--- src/rtl/leg_stack_pkg.sv ---
// leg_stack_pkg: shared state/op types, request priority encoder and default stack base for leg_stack_ctrl
package leg_stack_pkg;
  localparam logic [7:0] STACK_BASE_DEF = 8'hFF;
  typedef enum logic {IDLE, POP_WAIT} state_t;
  typedef enum logic [2:0] {OP_NONE, OP_CALL, OP_RET, OP_PUSH, OP_POP} op_t;
  function automatic op_t prio_op(input logic call, input logic ret, input logic push, input logic pop);
    return call ? OP_CALL : ret ? OP_RET : push ? OP_PUSH : pop ? OP_POP : OP_NONE;
  endfunction
endpackage

--- src/rtl/leg_stack_ptr.sv ---
// leg_stack_ptr: stack pointer with optional depth tracking and full/empty flags (LEG_STACK_BOUNDS_EN)
module leg_stack_ptr
  import leg_stack_pkg::*;
#(
  parameter int ADDR_W = 8,
  parameter logic [ADDR_W-1:0] STACK_BASE = ADDR_W'(STACK_BASE_DEF),
  parameter int STACK_DEPTH = 16
) (
  input  logic              clk,
  input  logic              rst,
  input  logic              push,
  input  logic              pop,
  output logic [ADDR_W-1:0] sp,
  output logic              full,
  output logic              empty
);
  always_ff @(posedge clk or negedge rst)
    if (!rst) sp <= STACK_BASE + 1'b1;
    else if (push) sp <= sp - 1'b1;
    else if (pop) sp <= sp + 1'b1;
`ifdef LEG_STACK_BOUNDS_EN
  localparam int DW = $clog2(STACK_DEPTH + 1);
  logic [DW-1:0] depth;
  always_ff @(posedge clk or negedge rst)
    if (!rst) depth <= '0;
    else if (push) depth <= depth + 1'b1;
    else if (pop) depth <= depth - 1'b1;
  assign full  = depth == DW'(STACK_DEPTH);
  assign empty = depth == '0;
`else
  assign full  = 1'b0;
  assign empty = 1'b0;
`endif
endmodule

--- src/rtl/leg_stack_ctrl.sv ---
// leg_stack_ctrl: call/return and data-stack sequencer sharing one RAM port with the datapath.
// Bounds checking and sticky overflow/underflow flags are enabled by LEG_STACK_BOUNDS_EN.
module leg_stack_ctrl
  import leg_stack_pkg::*;
#(
  parameter int DATA_W = 8,
  parameter int ADDR_W = 8,
  parameter logic [ADDR_W-1:0] STACK_BASE = ADDR_W'(STACK_BASE_DEF),
  parameter int STACK_DEPTH = 16
) (
  input  logic              clk,
  input  logic              rst,
  input  logic              call_req,
  input  logic              ret_req,
  input  logic              push_req,
  input  logic              pop_req,
  input  logic [ADDR_W-1:0] ret_addr_in,
  input  logic [DATA_W-1:0] push_data,
  input  logic              flag_clr,
  input  logic              cpu_req,
  input  logic              cpu_we,
  input  logic [ADDR_W-1:0] cpu_addr,
  input  logic [DATA_W-1:0] cpu_wdata,
  output logic              cpu_gnt,
  output logic [DATA_W-1:0] cpu_rdata,
  output logic [ADDR_W-1:0] ram_addr,
  output logic              ram_we,
  output logic              ram_re,
  output logic [DATA_W-1:0] ram_wdata,
  input  logic [DATA_W-1:0] ram_rdata,
  output logic              stall,
  output logic              pc_load,
  output logic [ADDR_W-1:0] pc_value,
  output logic              pop_valid,
  output logic [DATA_W-1:0] pop_data,
  output logic [ADDR_W-1:0] sp,
  output logic              overflow,
  output logic              underflow
);
  state_t state, state_nxt;
  op_t op;
  logic pend_ret, pend_empty, sp_dec, sp_inc, full, empty, ovf_set, unf_set, wr_op, rd_op;
  leg_stack_ptr #(.ADDR_W(ADDR_W), .STACK_BASE(STACK_BASE), .STACK_DEPTH(STACK_DEPTH)) u_ptr (
    .clk(clk), .rst(rst), .push(sp_dec), .pop(sp_inc), .sp(sp), .full(full), .empty(empty)
  );
  assign cpu_rdata = ram_rdata;
  always_comb begin
    op = state == IDLE ? prio_op(call_req, ret_req, push_req, pop_req) : OP_NONE;
    wr_op = op == OP_CALL || op == OP_PUSH;
    rd_op = op == OP_RET || op == OP_POP;
    cpu_gnt = 1'b0;
    ram_we = 1'b0;
    ram_re = 1'b0;
    ram_addr = '0;
    ram_wdata = '0;
    stall = 1'b0;
    sp_dec = 1'b0;
    ovf_set = 1'b0;
    unf_set = 1'b0;
    state_nxt = rd_op ? POP_WAIT : IDLE;
    if (wr_op) begin
      ram_we = !full;
      ram_addr = full ? '0 : sp - 1'b1;
      ram_wdata = full ? '0 : op == OP_CALL ? DATA_W'(ret_addr_in) : push_data;
      sp_dec = !full;
      ovf_set = full;
    end else if (rd_op) begin
      ram_re = !empty;
      ram_addr = empty ? '0 : sp;
      stall = !empty;
      unf_set = empty;
    end else begin
      cpu_gnt = cpu_req;
      ram_we = cpu_req && cpu_we;
      ram_re = cpu_req && !cpu_we;
      ram_addr = cpu_req ? cpu_addr : '0;
      ram_wdata = cpu_req && cpu_we ? cpu_wdata : '0;
    end
  end
  // the pop/ret result is consumed combinationally in POP_WAIT, so an async reset kills the pulse
  assign sp_inc    = state == POP_WAIT && !pend_empty;
  assign pc_load   = state == POP_WAIT && pend_ret;
  assign pop_valid = state == POP_WAIT && !pend_ret;
  assign pc_value  = pc_load && !pend_empty ? ADDR_W'(ram_rdata) : '0;
  assign pop_data  = pop_valid && !pend_empty ? ram_rdata : '0;
  always_ff @(posedge clk or negedge rst)
    if (!rst) begin
      state <= IDLE;
      pend_ret <= 1'b0;
      pend_empty <= 1'b0;
    end else begin
      state <= state_nxt;
      if (rd_op) begin
        pend_ret <= op == OP_RET;
        pend_empty <= empty;
      end
    end
`ifdef LEG_STACK_BOUNDS_EN
  always_ff @(posedge clk or negedge rst)
    if (!rst) begin
      overflow <= 1'b0;
      underflow <= 1'b0;
    end else begin
      overflow <= ovf_set || (overflow && !flag_clr);
      underflow <= unf_set || (underflow && !flag_clr);
    end
`else
  logic unused_flags;
  assign unused_flags = ^{flag_clr, ovf_set, unf_set};
  assign overflow  = 1'b0;
  assign underflow = 1'b0;
`endif
endmodule

--- config.mk ---
export PLATFORM = asap7
export DESIGN_NAME = leg_stack_ctrl
export DESIGN_NICKNAME = d
export VERILOG_FILES = /design/src/rtl/leg_stack_pkg.sv /design/src/rtl/leg_stack_ptr.sv /design/src/rtl/leg_stack_ctrl.sv
export SDC_FILE = /design/constraint.sdc
export NUM_CORES = 1
export LEC_CHECK = 0
export ABC_AREA = 1
export BUFFER_PORTS_ARGS = -buffer_cell BUFx3_ASAP7_75t_R
export CORE_UTILIZATION = 50
export CORNER = TC
export DETAILED_ROUTE_END_ITERATION = 10
export GPL_ROUTABILITY_DRIVEN = 0
export GPL_TIMING_DRIVEN = 0
export PLACE_DENSITY_LB_ADDON = 0.08
export SYNTH_ARGS = -nofsm -noshare
export SYNTH_HDL_FRONTEND = slang
export SYNTH_SLANG_ARGS = --single-unit
--- constraint.sdc ---
# times in ps, capacitances in fF
create_clock -name clk -period 520 [get_ports clk]
set_input_delay 130 -clock clk [delete_from_list [all_inputs] [get_ports clk]]
set_output_delay 130 -clock clk [all_outputs]
set_load 1 [all_outputs]
==> results of run 1 <==
==> final cells by class <==
cell class                      count  share of cell area, %
Tie cell                           12                   1.56
Timing Repair Buffer              100                   26.1
Tap cell                           48                   4.17
Multi-Input combinational cell    157                   46.8
Buffer                             20                   5.69
Clock buffer                        4                   1.17
Inverter                           22                   3.17
Sequential cell                    10                   11.3
==> power groups by stage <==
| stage | clock network (µW) | logic, µW | registers, µW |
|---|---|---|---|
| floorplan | 0 | 116 | 44.2 |
| global placement | 0 | 166 | 45.0 |
| detailed placement | 0 | 167 | 45.3 |
| CTS | 21.0 | 168 | 44.7 |
| global route | 21.9 | 175 | 45.5 |
| finish | 21.0 | 167 | 44.8 |
==> routing by layer <==
metal / GRT usage, % / vias to the layer above
M2: 21.7 / 1086
M4: 3.22 / 50
M5: 4.21 / 0
M1: - / 883
M7: 0 / -
M3: 17.8 / 172
M6: 0 / 0
==> sequential cells by signal, indices dropped and copies added (netlist names) <==
register and flops:
u_ptr.sp 8, pend_ret 1, state 1
==> per-stage QoR <==
stage | cell area [µm²] | power [µW] | utilization, %
6_report | 33.5 | 233 | 77.9
5_1_grt | 33.5 | 242 | 77.9
4_1_cts | 33.5 | 234 | 77.9
3_5_place_dp | 33.2 | 213 | 77.0
3_3_place_gp | 33.2 | 211 | 77.0
2_1_floorplan | 23.0 | 160 | -
==> cell usage in the layout, fill, tap and decap left out, types with 3 or more instances in the layout <==
master,synthesis,routed
BUFx3,2,102
NAND2x1,39,39
AND2x2,25,25
AOI21x1,18,18
INVx1,17,17
BUFx2,13,16
AND3x1,15,15
NOR2x1,10,10
DFFASRHQNx1,10,10
TIEHIx1,1,10
AO21x1,9,9
OAI21x1,8,8
AO21x2,8,8
NOR2x2,4,4
OA21x2,4,4
XOR2x2,4,4
OR3x1,4,4
INVx2,3,3
AOI22x1,3,3
==> kinds of logic (layout without fill, tap and decap cells) <==
group                  count (synthesis)  after routing  synth area share, %
AND/OR/NAND/NOR                      101            101                 41.3
flip-flops                            10             10                 16.8
AO/OA/AOI/OAI                         52             52                 25.5
XOR/XNOR                               4              4                 2.84
other                                  2             12                0.388
buffers and inverters                 42            146                 13.2
==> final timing paths <==
check	start	end	slack (ps)	depth (start not counted)
max	ret_req	ram_wdata[7]	58	9
min	u_ptr.sp[4]$_DFFE_PN0P_	u_ptr.sp[4]$_DFFE_PN0P_	73	2
max reg2reg	u_ptr.sp[0]$_DFFE_PN0P_	u_ptr.sp[7]$_DFFE_PN0P_	245	7
min reg2reg	u_ptr.sp[4]$_DFFE_PN0P_	u_ptr.sp[4]$_DFFE_PN0P_	73	2
max in group asynchronous	rst	u_ptr.sp[6]$_DFFE_PN0P_	424	1
min in group asynchronous	rst	pend_ret$_DFFE_PN0P_	78	1
==> worst max-delay path: cells and delay by family <==
kind	cells	cell delay [ps]
AND/OR/NAND/NOR	1	23
buffers and inverters	5	107
AO/OA/AOI/OAI	3	68
==> summary.md, run 1 <==
| Metric | Value |
|---|---|
| Setup bufs post-CTS | 0 |
| Fill cell total of the finished layout | 263 |
| Slew margin rel. | 80.3% |
| First-pass GRT wire length | between 900 and 1000 µm |
| # diodes | 0 |
| Crit path launch type | input port |
| # IOs | approximately 110 |
| Rows | 24 |
| CP cell instances | BUFx3 -> INVx1 -> NAND2x1 -> AO21x1 -> BUFx4f -> BUFx6f -> AOI21x1 -> AO21x2 -> BUFx3 |
| CP Capture Type | output pin |
| P_int | 130 µW |
| Fraction of layout cells with a size suffix above 1 | 54.5% |
| Initial Utilization | 52.4% |
| Post-route setup TNS | 0 ps |
| Fin nets | 375 |
| Leakage | 0.0309 µW |
| WL M4 | 76 µm |
| Wl on M2 | 221 µm |
| Drt first-iter violations | 13 |
| Gate power share | 71.8% |
| CTS tree | built |
| Final worst slack | 57.8 ps |
| Most instantiated cells after synthesis | 39 x NAND2x1, 25 x AND2x2, 18 x AOI21x1 |
| Max Root-Sink Buffers | 2 |
| Hold_buf cts | 0 |
| Area of the die | between 70 and 80 µm² |
| Main synth FF type | DFFASRHQNx1 |
| Worst endpoint required time | 390 ps |
| Routed M3 length | 259 µm |
| Top-count cell post-synth | NAND2x1 |
| Clock Tree Root | BUFx2 |
| Max-slew violation count | 0 |
| Dpl hpwl | 510 µm |
| Worst-Margin Slew | 63.0 ps |
| DR pass1 iterations | 3 |
| Worst Path Class, Setup | in2out |
| CP Max Fanout | 10 |
| IO Port Bufs | 100 |
| H-tree levels | 1 |
| Max Freq | 2160 MHz |
| Mapped Cells | about 210 |
| Maximum VDD drop | 1.38 mV |
| Drt drc | 0 |
| Clock Skew | 3.65 ps |
| Syn avg cell area | 0.107 µm² |
| Critical path data arrival time | 332 ps |
| Area growth, synth to finish | 48.6% |
| Post-cts repair resize count | 0 |
| Switching power | 103 µW |
| Seq pwr share | 19.2% |
| Die Wd | 8.72 µm |
| Status | finished, final reports clean |
| Worst Hold Class | reg2reg |
| Yosys top cell area share | 16.8% |
| Crit path time final | 462 ps |
| Critical path's largest stage delay | roughly 32 ps |
| Slowest-stage cell, CP | BUFx4f |
| Flops & latches, synth | 10 |
| Critical Path Most Common Cell | BUFx3 |
| Pwr dens | between 6000 and 7000 mW/mm² |
| Sw Share | 44.0% |
| DR top layer | M5 |
| Routed Wire Length | 598 µm |
| RSZ-0062 raised after global routing | no |
| Total grt overflow | 0 |
| Library cells used by synthesis | 30 |
| Sequential element share of the synthesized area | 16.8% |
| Synth top area cells | DFFASRHQNx1 17%, NAND2x1 15%, AND2x2 9.7% |
| WL per Instance | about 1.6 µm |
| Warnings from Yosys | 1 |
| Footprint of the multi-input gates | 15.7 µm² |
| Synth area leader | DFFASRHQNx1 |
| Pre-CTS setup slack | just under 60 ps |
| Final Setup Violations | 0 |
| Post-DR vias/cell | 5.87 |
| Final hold slack | 73.0 ps |
| Synth Cell Area | 22.6 µm² |
| Post-Layout Cell Count | between 300 and 400 |
| Clk slew on worst S/H paths | 19 ps |
| Post-synthesis async set-or-reset flop share | 100% |
| Final Hold Fails | 0 |
| GR Util All Layers | 9.59% |
| Routed vias | 2191 |
| Later-pin clock latency in the skew report | about 42 ps |
| Largest net degree at the start of global routing | 12 |
| Die Span Y | 8.72 µm |
| Max Cap Violations | 0 |
| Routed Antenna Nets | 0 |
| Clock tree sinks | 10 |
| CORE AREA | 43.0 µm² |
| Final worst path period share | 88.9% |
| Vias in the first global route | between 2000 and 2500 |
| Clock share of power | 9.0% |
| Storage cell area | roughly 3.8 µm² |
| Placed Cells | 369 |
| Total CTS buffers | 3 |
No activity file was read; power rests on OpenSTA's default activity.
==> run 2: changes to the inputs <==
--- a/config.mk
+++ b/config.mk
@@ -5,9 +5,8 @@
 export SDC_FILE = /design/constraint.sdc
 export NUM_CORES = 1
 export LEC_CHECK = 0
-export ABC_AREA = 1
 export BUFFER_PORTS_ARGS = -buffer_cell BUFx3_ASAP7_75t_R
-export CORE_UTILIZATION = 50
+export CORE_UTILIZATION = 48
 export CORNER = TC
 export DETAILED_ROUTE_END_ITERATION = 10
 export GPL_ROUTABILITY_DRIVEN = 0
==> run 2 against run 1 <==
Compared with the run above: clock skew shrank 1.7 ps; via count up 0.50%; global-route usage up 0.57 points; maximum frequency down 3.2%; clock power about the same; largest cell class unchanged; first-iteration DRC count grew to 2.5 times the previous value; combinational power decreased by 10%; die area down 5.2%; wire length unchanged; highest routed layer unchanged; cell count shrank 8.6%; count of clock-buffer cells in the layout unchanged; critical path depth is 1 lower.
==> summary.md, run 2 <==
| Metric | Value |
|---|---|
| Status | finished, final reports clean |
| Worst Hold Class | in2async |
| Max Root-Sink Buffers | 2 (unchanged) |
| Total CTS buffers | 3 (unchanged) |
| Worst Path Class, Setup | in2out |
| Die Wd | 8.49 µm (-2.6%) |
| CP cell instances | BUFx3 -> INVx1 -> OAI21x1 -> BUFx3 -> AND2x2 -> AO21x1 -> AO222x2 -> BUFx3 |
| FF-to-FF Start | u_ptr.sp[1]$_DFFE_PN0P_ |
| Sequential element share of the synthesized area | 18.7% (+1.9 points) |
| Routed M3 length | 259 µm (unchanged) |
| GR Util All Layers | 10.2% (+0.57 points) |
| Fin util | 78.0% (+0.094 points) |
| WL M4 | 91 µm (+20%) |
| Worst-Margin Slew | 69.0 ps (+5.98 ps) |
| # IOs | 105 (unchanged) |
| Synth Cell Area | 20.2 µm² (-10%) |
| Maximum VDD drop | 1.84 mV (+33%) |
| Fin nets | 345 (-8.0%) |
| Crit path time final | 478 ps (+15.5 ps) |
| Die Span Y | 8.49 µm (-2.6%) |
| First-pass GRT wire length | 929 µm (-0.96%) |
| RSZ-0062 raised after global routing | no |
| Final Cell Area | 31.1 µm² (-7.2%) |
| Routed vias | 2202 (+0.50%) |
| Pre-CTS setup slack | 43.5 ps (-14.9 ps) |
| Warnings from Yosys | 1 (unchanged) |
| Final Setup Violations | 0 (unchanged) |
| Library cells used by synthesis | 34 (+13%) |
| DR top layer | M5 |
| Routed Antenna Nets | 0 (unchanged) |
| Most instantiated cells after synthesis | 31 x AO21x1, 20 x AND2x2, 19 x BUFx2 |
| Largest net degree at the start of global routing | 11 (-1) |
| Post-route setup TNS | 0 ps (unchanged) |
| Pwr dens | 7110 mW/mm² (+2.4%) |
| Fraction of layout cells with a size suffix above 1 | 61.7% (+7.2 points) |
| CTS tree | built |
| Hold_buf cts | 0 (unchanged) |
| Worst endpoint required time | 390 ps (about the same) |
| Post-DR vias/cell | 6.46 (+9.9%) |
| Drt drc | 0 (unchanged) |
| Clock Skew | 1.92 ps (-1.73 ps) |
| Wl on M2 | 175 µm (-21%) |
| Post-synthesis async set-or-reset flop share | 100% (unchanged) |
| Worst R2R Setup Slack | 250 ps (+5 ps) |
| Total grt overflow | 0 (unchanged) |
| Max Cap Violations | 0 (unchanged) |
| Slew margin rel. | 78.4% (-1.9 points) |
| Clock tree sinks | 10 (unchanged) |
| Clock Tree Root | BUFx2 |
| Later-pin clock latency in the skew report | 40 ps (-2 ps) |
| Placed cell areas | 30.7 µm² (-7.3%) |
| Post-cts repair resize count | 0 (unchanged) |
| Main synth FF type | DFFASRHQNx1 |
| CP Capture Type | output pin |
| Synth top area cells | DFFASRHQNx1 19%, AO21x1 13%, AND2x2 8.7% |
| Routed Wire Length | 598 µm (unchanged) |
| Initial Utilization | 50.7% (-1.8 points) |
| CP Max Fanout | 10 (unchanged) |
| Synth area leader | DFFASRHQNx1 |
| Mapped Cells | 181 (-14%) |
| IO Port Bufs | 100 (unchanged) |
| Critical path data arrival time | 348 ps (+15 ps) |
| Most common cell after layout, fill and taps aside | BUFx3 |
| Syn avg cell area | 0.112 µm² (+4.4%) |
| Area of the die | 72.1 µm² (-5.2%) |
| Crit path launch type | input port |
| Top-count cell post-synth | AO21x1 |
| FF-to-FF End | u_ptr.sp[5]$_DFFE_PN0P_ |
| Top reg by flops | u_ptr.sp |
| Yosys top cell area share | 18.7% (+1.9 points) |
| # diodes | 0 (unchanged) |
| Max Freq | 2090 MHz (-3.2%) |
| Fill cell total of the finished layout | 240 (-8.7%) |
| Area growth, synth to finish | 54.0% |
| Critical path's largest stage delay | 43 ps (+11 ps) |
| Max reg flops | 8 (unchanged) |
| H-tree levels | 1 (unchanged) |
| Flops & latches, synth | 10 (unchanged) |
| Slowest-stage cell, CP | AO222x2 |
| Top Registers | u_ptr.sp x8, pend_ret x1, state x1 |
| Final worst slack | 42.3 ps (-15.5 ps) |
| Final worst path period share | 91.9% (+3.0 points) |
| Vias in the first global route | 2136 (+5.2%) |
| FF-to-FF path depth | 5 (-2) |
| Max-slew violation count | 0 (unchanged) |
| Dpl hpwl | 500 µm (-1.9%) |
| Leakage | 0.0284 µW (-8.2%) |
| WL per Instance | 1.75 µm (+9.4%) |
| Setup bufs post-CTS | 0 (unchanged) |
| Critical Path Most Common Cell | BUFx3 |
| Most frequent cells in the layout | 104 x BUFx3, 31 x AO21x1, 22 x BUFx2 |
| Rows | 23 (-4.2%) |
| Final hold slack | 80.2 ps (+7.28 ps) |
| Clk slew on worst S/H paths | 21 ps (about the same) |
| DR pass1 iterations | 4 (+1) |
| Final Hold Fails | 0 (unchanged) |
| CORE AREA | 39.9 µm² (-7.3%) |
| Drt first-iter violations | 33 (+20) |
-- run 2: worst max-delay path, delay by kind of cell --
kind	cells	cell delay (ps)
buf+inv	4	85
simple gates	1	36
compound gates	3	93
-- run 2: layout make-up --
class	instances	area (µm²)	area share, %
well taps	46	1.34	4.31
multi-input cells	130	13.8	44.2
inverters	15	0.685	2.20
repair buffers	100	8.75	28.1
tie cells	12	0.525	1.69
plain buffers	24	1.88	6.04
flip-flops and latches	10	3.79	12.2
clock buffers	4	0.394	1.26
-- run 2: metrics by stage --
step | power (µW) | std cells
final | 222 | 341
after CTS | 222 | 341
after global routing | 229 | 341
after global placement | 200 | 337
after floorplan | 148 | 191
after detailed placement | 201 | 337
-- run 2: cells by family (layout without fill, tap and decap cells) --
| kind of cell | after synthesis | after routing | share of synthesized area, % |
|---|---|---|---|
| other cells | 2 | 12 | 0.433 |
| simple gates | 53 | 53 | 24.9 |
| compound gates | 69 | 69 | 36.8 |
| buf+inv | 39 | 143 | 12.7 |
| xor+xnor | 8 | 8 | 6.42 |
| flops | 10 | 10 | 18.7 |
-- run 2: where the power goes --
group	internal, µW	switching, µW	total (µW)	leakage [µW]
combinational	89.1	61.1	150	0.0261
sequential	37.0	13.5	50.6	0.00182
clock	12.3	8.43	20.7	0.000443
-- run 2: routing by layer --
layer  track usage (%)  up-vias
M1                   -      855
M2                19.8     1097
M3                20.3      185
M4                5.24       65
M5                4.50        0
M6                   0        0
M7                   0        -
-- run 2: how the worst max path moves through the flow --
| stage | to | start | slack, ps | depth (start not counted) |
|---|---|---|---|---|
| 2_1_floorplan | ram_addr[6] | call_req | 94 | 6 |
| 6_report | ram_addr[6] | call_req | 42 | 8 |
| 3_5_place_dp | ram_addr[6] | call_req | 43 | 8 |
| 3_3_place_gp | ram_addr[2] | call_req | 46 | 9 |
| 4_1_cts | ram_addr[6] | call_req | 43 | 8 |
| 5_1_grt | ram_addr[2] | call_req | 34 | 9 |
==> run 3: changes to the inputs <==
--- a/config.mk
+++ b/config.mk
@@ -6,6 +6,7 @@
 export NUM_CORES = 1
 export LEC_CHECK = 0
 export BUFFER_PORTS_ARGS = -buffer_cell BUFx3_ASAP7_75t_R
+export CORE_ASPECT_RATIO = 1.4
 export CORE_UTILIZATION = 48
 export CORNER = TC
 export DETAILED_ROUTE_END_ITERATION = 10
==> run 3 against run 2 <==
Compared with the run above: non-clock buffer count unchanged; clock power about the same; wire length decreased by 2.8%; count of clock-buffer cells in the layout is the same; critical path depth unchanged; final area up 0.94%; register-to-register slack gained 2 ps; critical path type unchanged; largest cell class unchanged; largest power group unchanged.
==> summary.md, run 3 (synthesized netlist as in run 2, its figures left out) <==
| Metric | Value |
|---|---|
| Routed vias | 2143 (-2.7%) |
| CP cell instances | BUFx3 -> INVx1 -> OAI21x1 -> BUFx3 -> AND2x2 -> AO21x1 -> AO222x2 -> BUFx3 |
| Initial Utilization | 49.0% (-1.6 points) |
| FF-to-FF path depth | 5 (unchanged) |
| Area growth, synth to finish | 55.4% |
| Crit path launch type | input port |
| Vias in the first global route | 2155 (+0.89%) |
| CP Max Fanout | 10 (unchanged) |
| Post-Layout Cell Count | 351 (+2.9%) |
| Rows | 28 (+22%) |
| Final worst slack | 45.1 ps (+2.75 ps) |
| Routed Antenna Nets | 0 (unchanged) |
| Max Root-Sink Buffers | 2 (unchanged) |
| Clock Tree Root | BUFx2 |
| Max Cap Violations | 0 (unchanged) |
| RSZ-0062 raised after global routing | no |
| Routed Wire Length | 581 µm (-2.8%) |
| Max-slew violation count | 0 (unchanged) |
| Worst Hold Class | in2async |
| # IOs | 105 (unchanged) |
| Total grt overflow | 0 (unchanged) |
| Clk slew on worst S/H paths | 23 ps (+2 ps) |
| Status | finished, final reports clean |
| Worst endpoint required time | 390 ps (about the same) |
| Hold_buf cts | 0 (unchanged) |
| Maximum VDD drop | 3.56 mV (+93%) |
| # diodes | 0 (unchanged) |
| FF-to-FF End | u_ptr.sp[5]$_DFFE_PN0P_ |
| FF-to-FF Start | u_ptr.sp[1]$_DFFE_PN0P_ |
| Top Registers | u_ptr.sp x8, pend_ret x1, state x1 |
| Max Freq | 2110 MHz (+0.58%) |
| Worst Path Class, Setup | in2out |
| Critical path buffer and inverter count | 4 (unchanged) |
| Most common cell after layout, fill and taps aside | BUFx3 |
| Final Setup Violations | 0 (unchanged) |
| Later-pin clock latency in the skew report | 41 ps (about the same) |
| Setup bufs post-CTS | 0 (unchanged) |
| Die Span Y | 9.68 µm (+14%) |
| CP Capture Type | output pin |
| Pwr dens | 7020 mW/mm² (-1.4%) |
| Delay-heaviest family, CP | compound AO/OA/AOI/OAI gates |
| CORE AREA | 41.2 µm² (+3.3%) |
| Slowest-stage cell, CP | AO222x2 |
| Final Cell Area | 31.4 µm² (+0.94%) |
| Crit path time final | 475 ps (-2.75 ps) |
| Top reg by flops | u_ptr.sp |
| Clock Skew | 3.48 ps (+1.56 ps) |
| Critical Path Most Common Cell | BUFx3 |
| First-pass GRT wire length | 909 µm (-2.2%) |
| DR pass1 iterations | 3 (-1) |
| Post-DR vias/cell | 6.11 (-5.5%) |
| WL per Instance | 1.66 µm (-5.6%) |
| H-tree levels | 1 (unchanged) |
| Final Hold Fails | 0 (unchanged) |
| Clock tree sinks | 10 (unchanged) |
| Max reg flops | 8 (unchanged) |
| Leakage | 0.0284 µW (unchanged) |
| Critical path's largest stage delay | 43 ps (about the same) |
| Most frequent cells in the layout | 104 x BUFx3, 31 x AO21x1, 22 x BUFx2 |
| Slew margin rel. | 78.7% (+0.29 points) |
| Dpl hpwl | 488 µm (-2.5%) |
| Post-route setup TNS | 0 ps (unchanged) |
| Area of the die | 72.4 µm² (+0.51%) |
| IO Port Bufs | 100 (unchanged) |
| Pre-CTS setup slack | 44.3 ps (+0.812 ps) |
| Final worst path period share | 91.3% (-0.53 points) |
| Largest net degree at the start of global routing | 11 (unchanged) |
| Placed Cells | 347 (+3.0%) |
| Worst R2R Setup Slack | 252 ps (+2 ps) |
| Fraction of layout cells with a size suffix above 1 | 61.7% (unchanged) |
| Total CTS buffers | 3 (unchanged) |
| Post-cts repair resize count | 0 (unchanged) |
| Die Wd | 7.49 µm (-12%) |
| Placed cell areas | 31.0 µm² (+0.95%) |
| Worst-Margin Slew | 68.1 ps (-0.941 ps) |
| GR Util All Layers | 9.77% (-0.39 points) |
| CTS tree | built |
| Drt drc | 0 (unchanged) |
| Critical path data arrival time | 345 ps (-3 ps) |
| Drt first-iter violations | 43 (+30%) |
| Fin nets | 345 (unchanged) |
[run 3: cell counts in the layout (fill, tap and decap cells not counted)]
Identical to the previous run, type by type.
[run 3: stage by stage]
step	power (µW)	hold WS, ps	utilization (%)
global placement	200	88.3	75.3
floorplan	148	83.9	-
global route	229	78.7	76.2
CTS	221	80.1	76.2
detailed placement	201	87.6	75.3
finish	221	79.6	76.2
[run 3: area by class of cell]
cell class              instances  area [µm²]
multi-input cells             130        13.8
repair buffers                100        8.75
clock buffers                   4       0.394
flip-flops and latches         10        3.79
tie cells                      12       0.525
plain buffers                  24        1.88
fillers                       247        9.80
inverters                      15       0.685
well taps                      56        1.63
[run 3: per-layer routing]
layer	global-route usage, %	routed length (µm)	up-vias
M7	0	0	-
M6	0	0	0
M5	6.35	56	0
M4	4.68	78	59
M3	20.0	282	174
M2	16.8	164	1056
M1	-	-	854
[run 3: where the power goes]
group / switching (µW) / internal [µW]
registers: 13.4 / 37.0
logic: 60.2 / 89.1
clock network: 8.55 / 12.3
[run 3: worst reg2reg max path, stage delays in order (launching register included)]
cell,delay (ps)
DFFASRHQNx1,86
OR3x1,48
OR3x1,38
AO21x1,30
AO21x1,24
XNOR2x2,28
[run 3: worst max path at each step]
stage	start	to	slack [ps]	depth (start not counted)
after floorplan	call_req	ram_addr[6]	94	6
after global placement	call_req	ram_addr[6]	45	8
after detailed placement	call_req	ram_addr[6]	44	8
after CTS	call_req	ram_addr[6]	44	8
after global routing	call_req	ram_addr[6]	36	8
final	call_req	ram_addr[6]	45	8
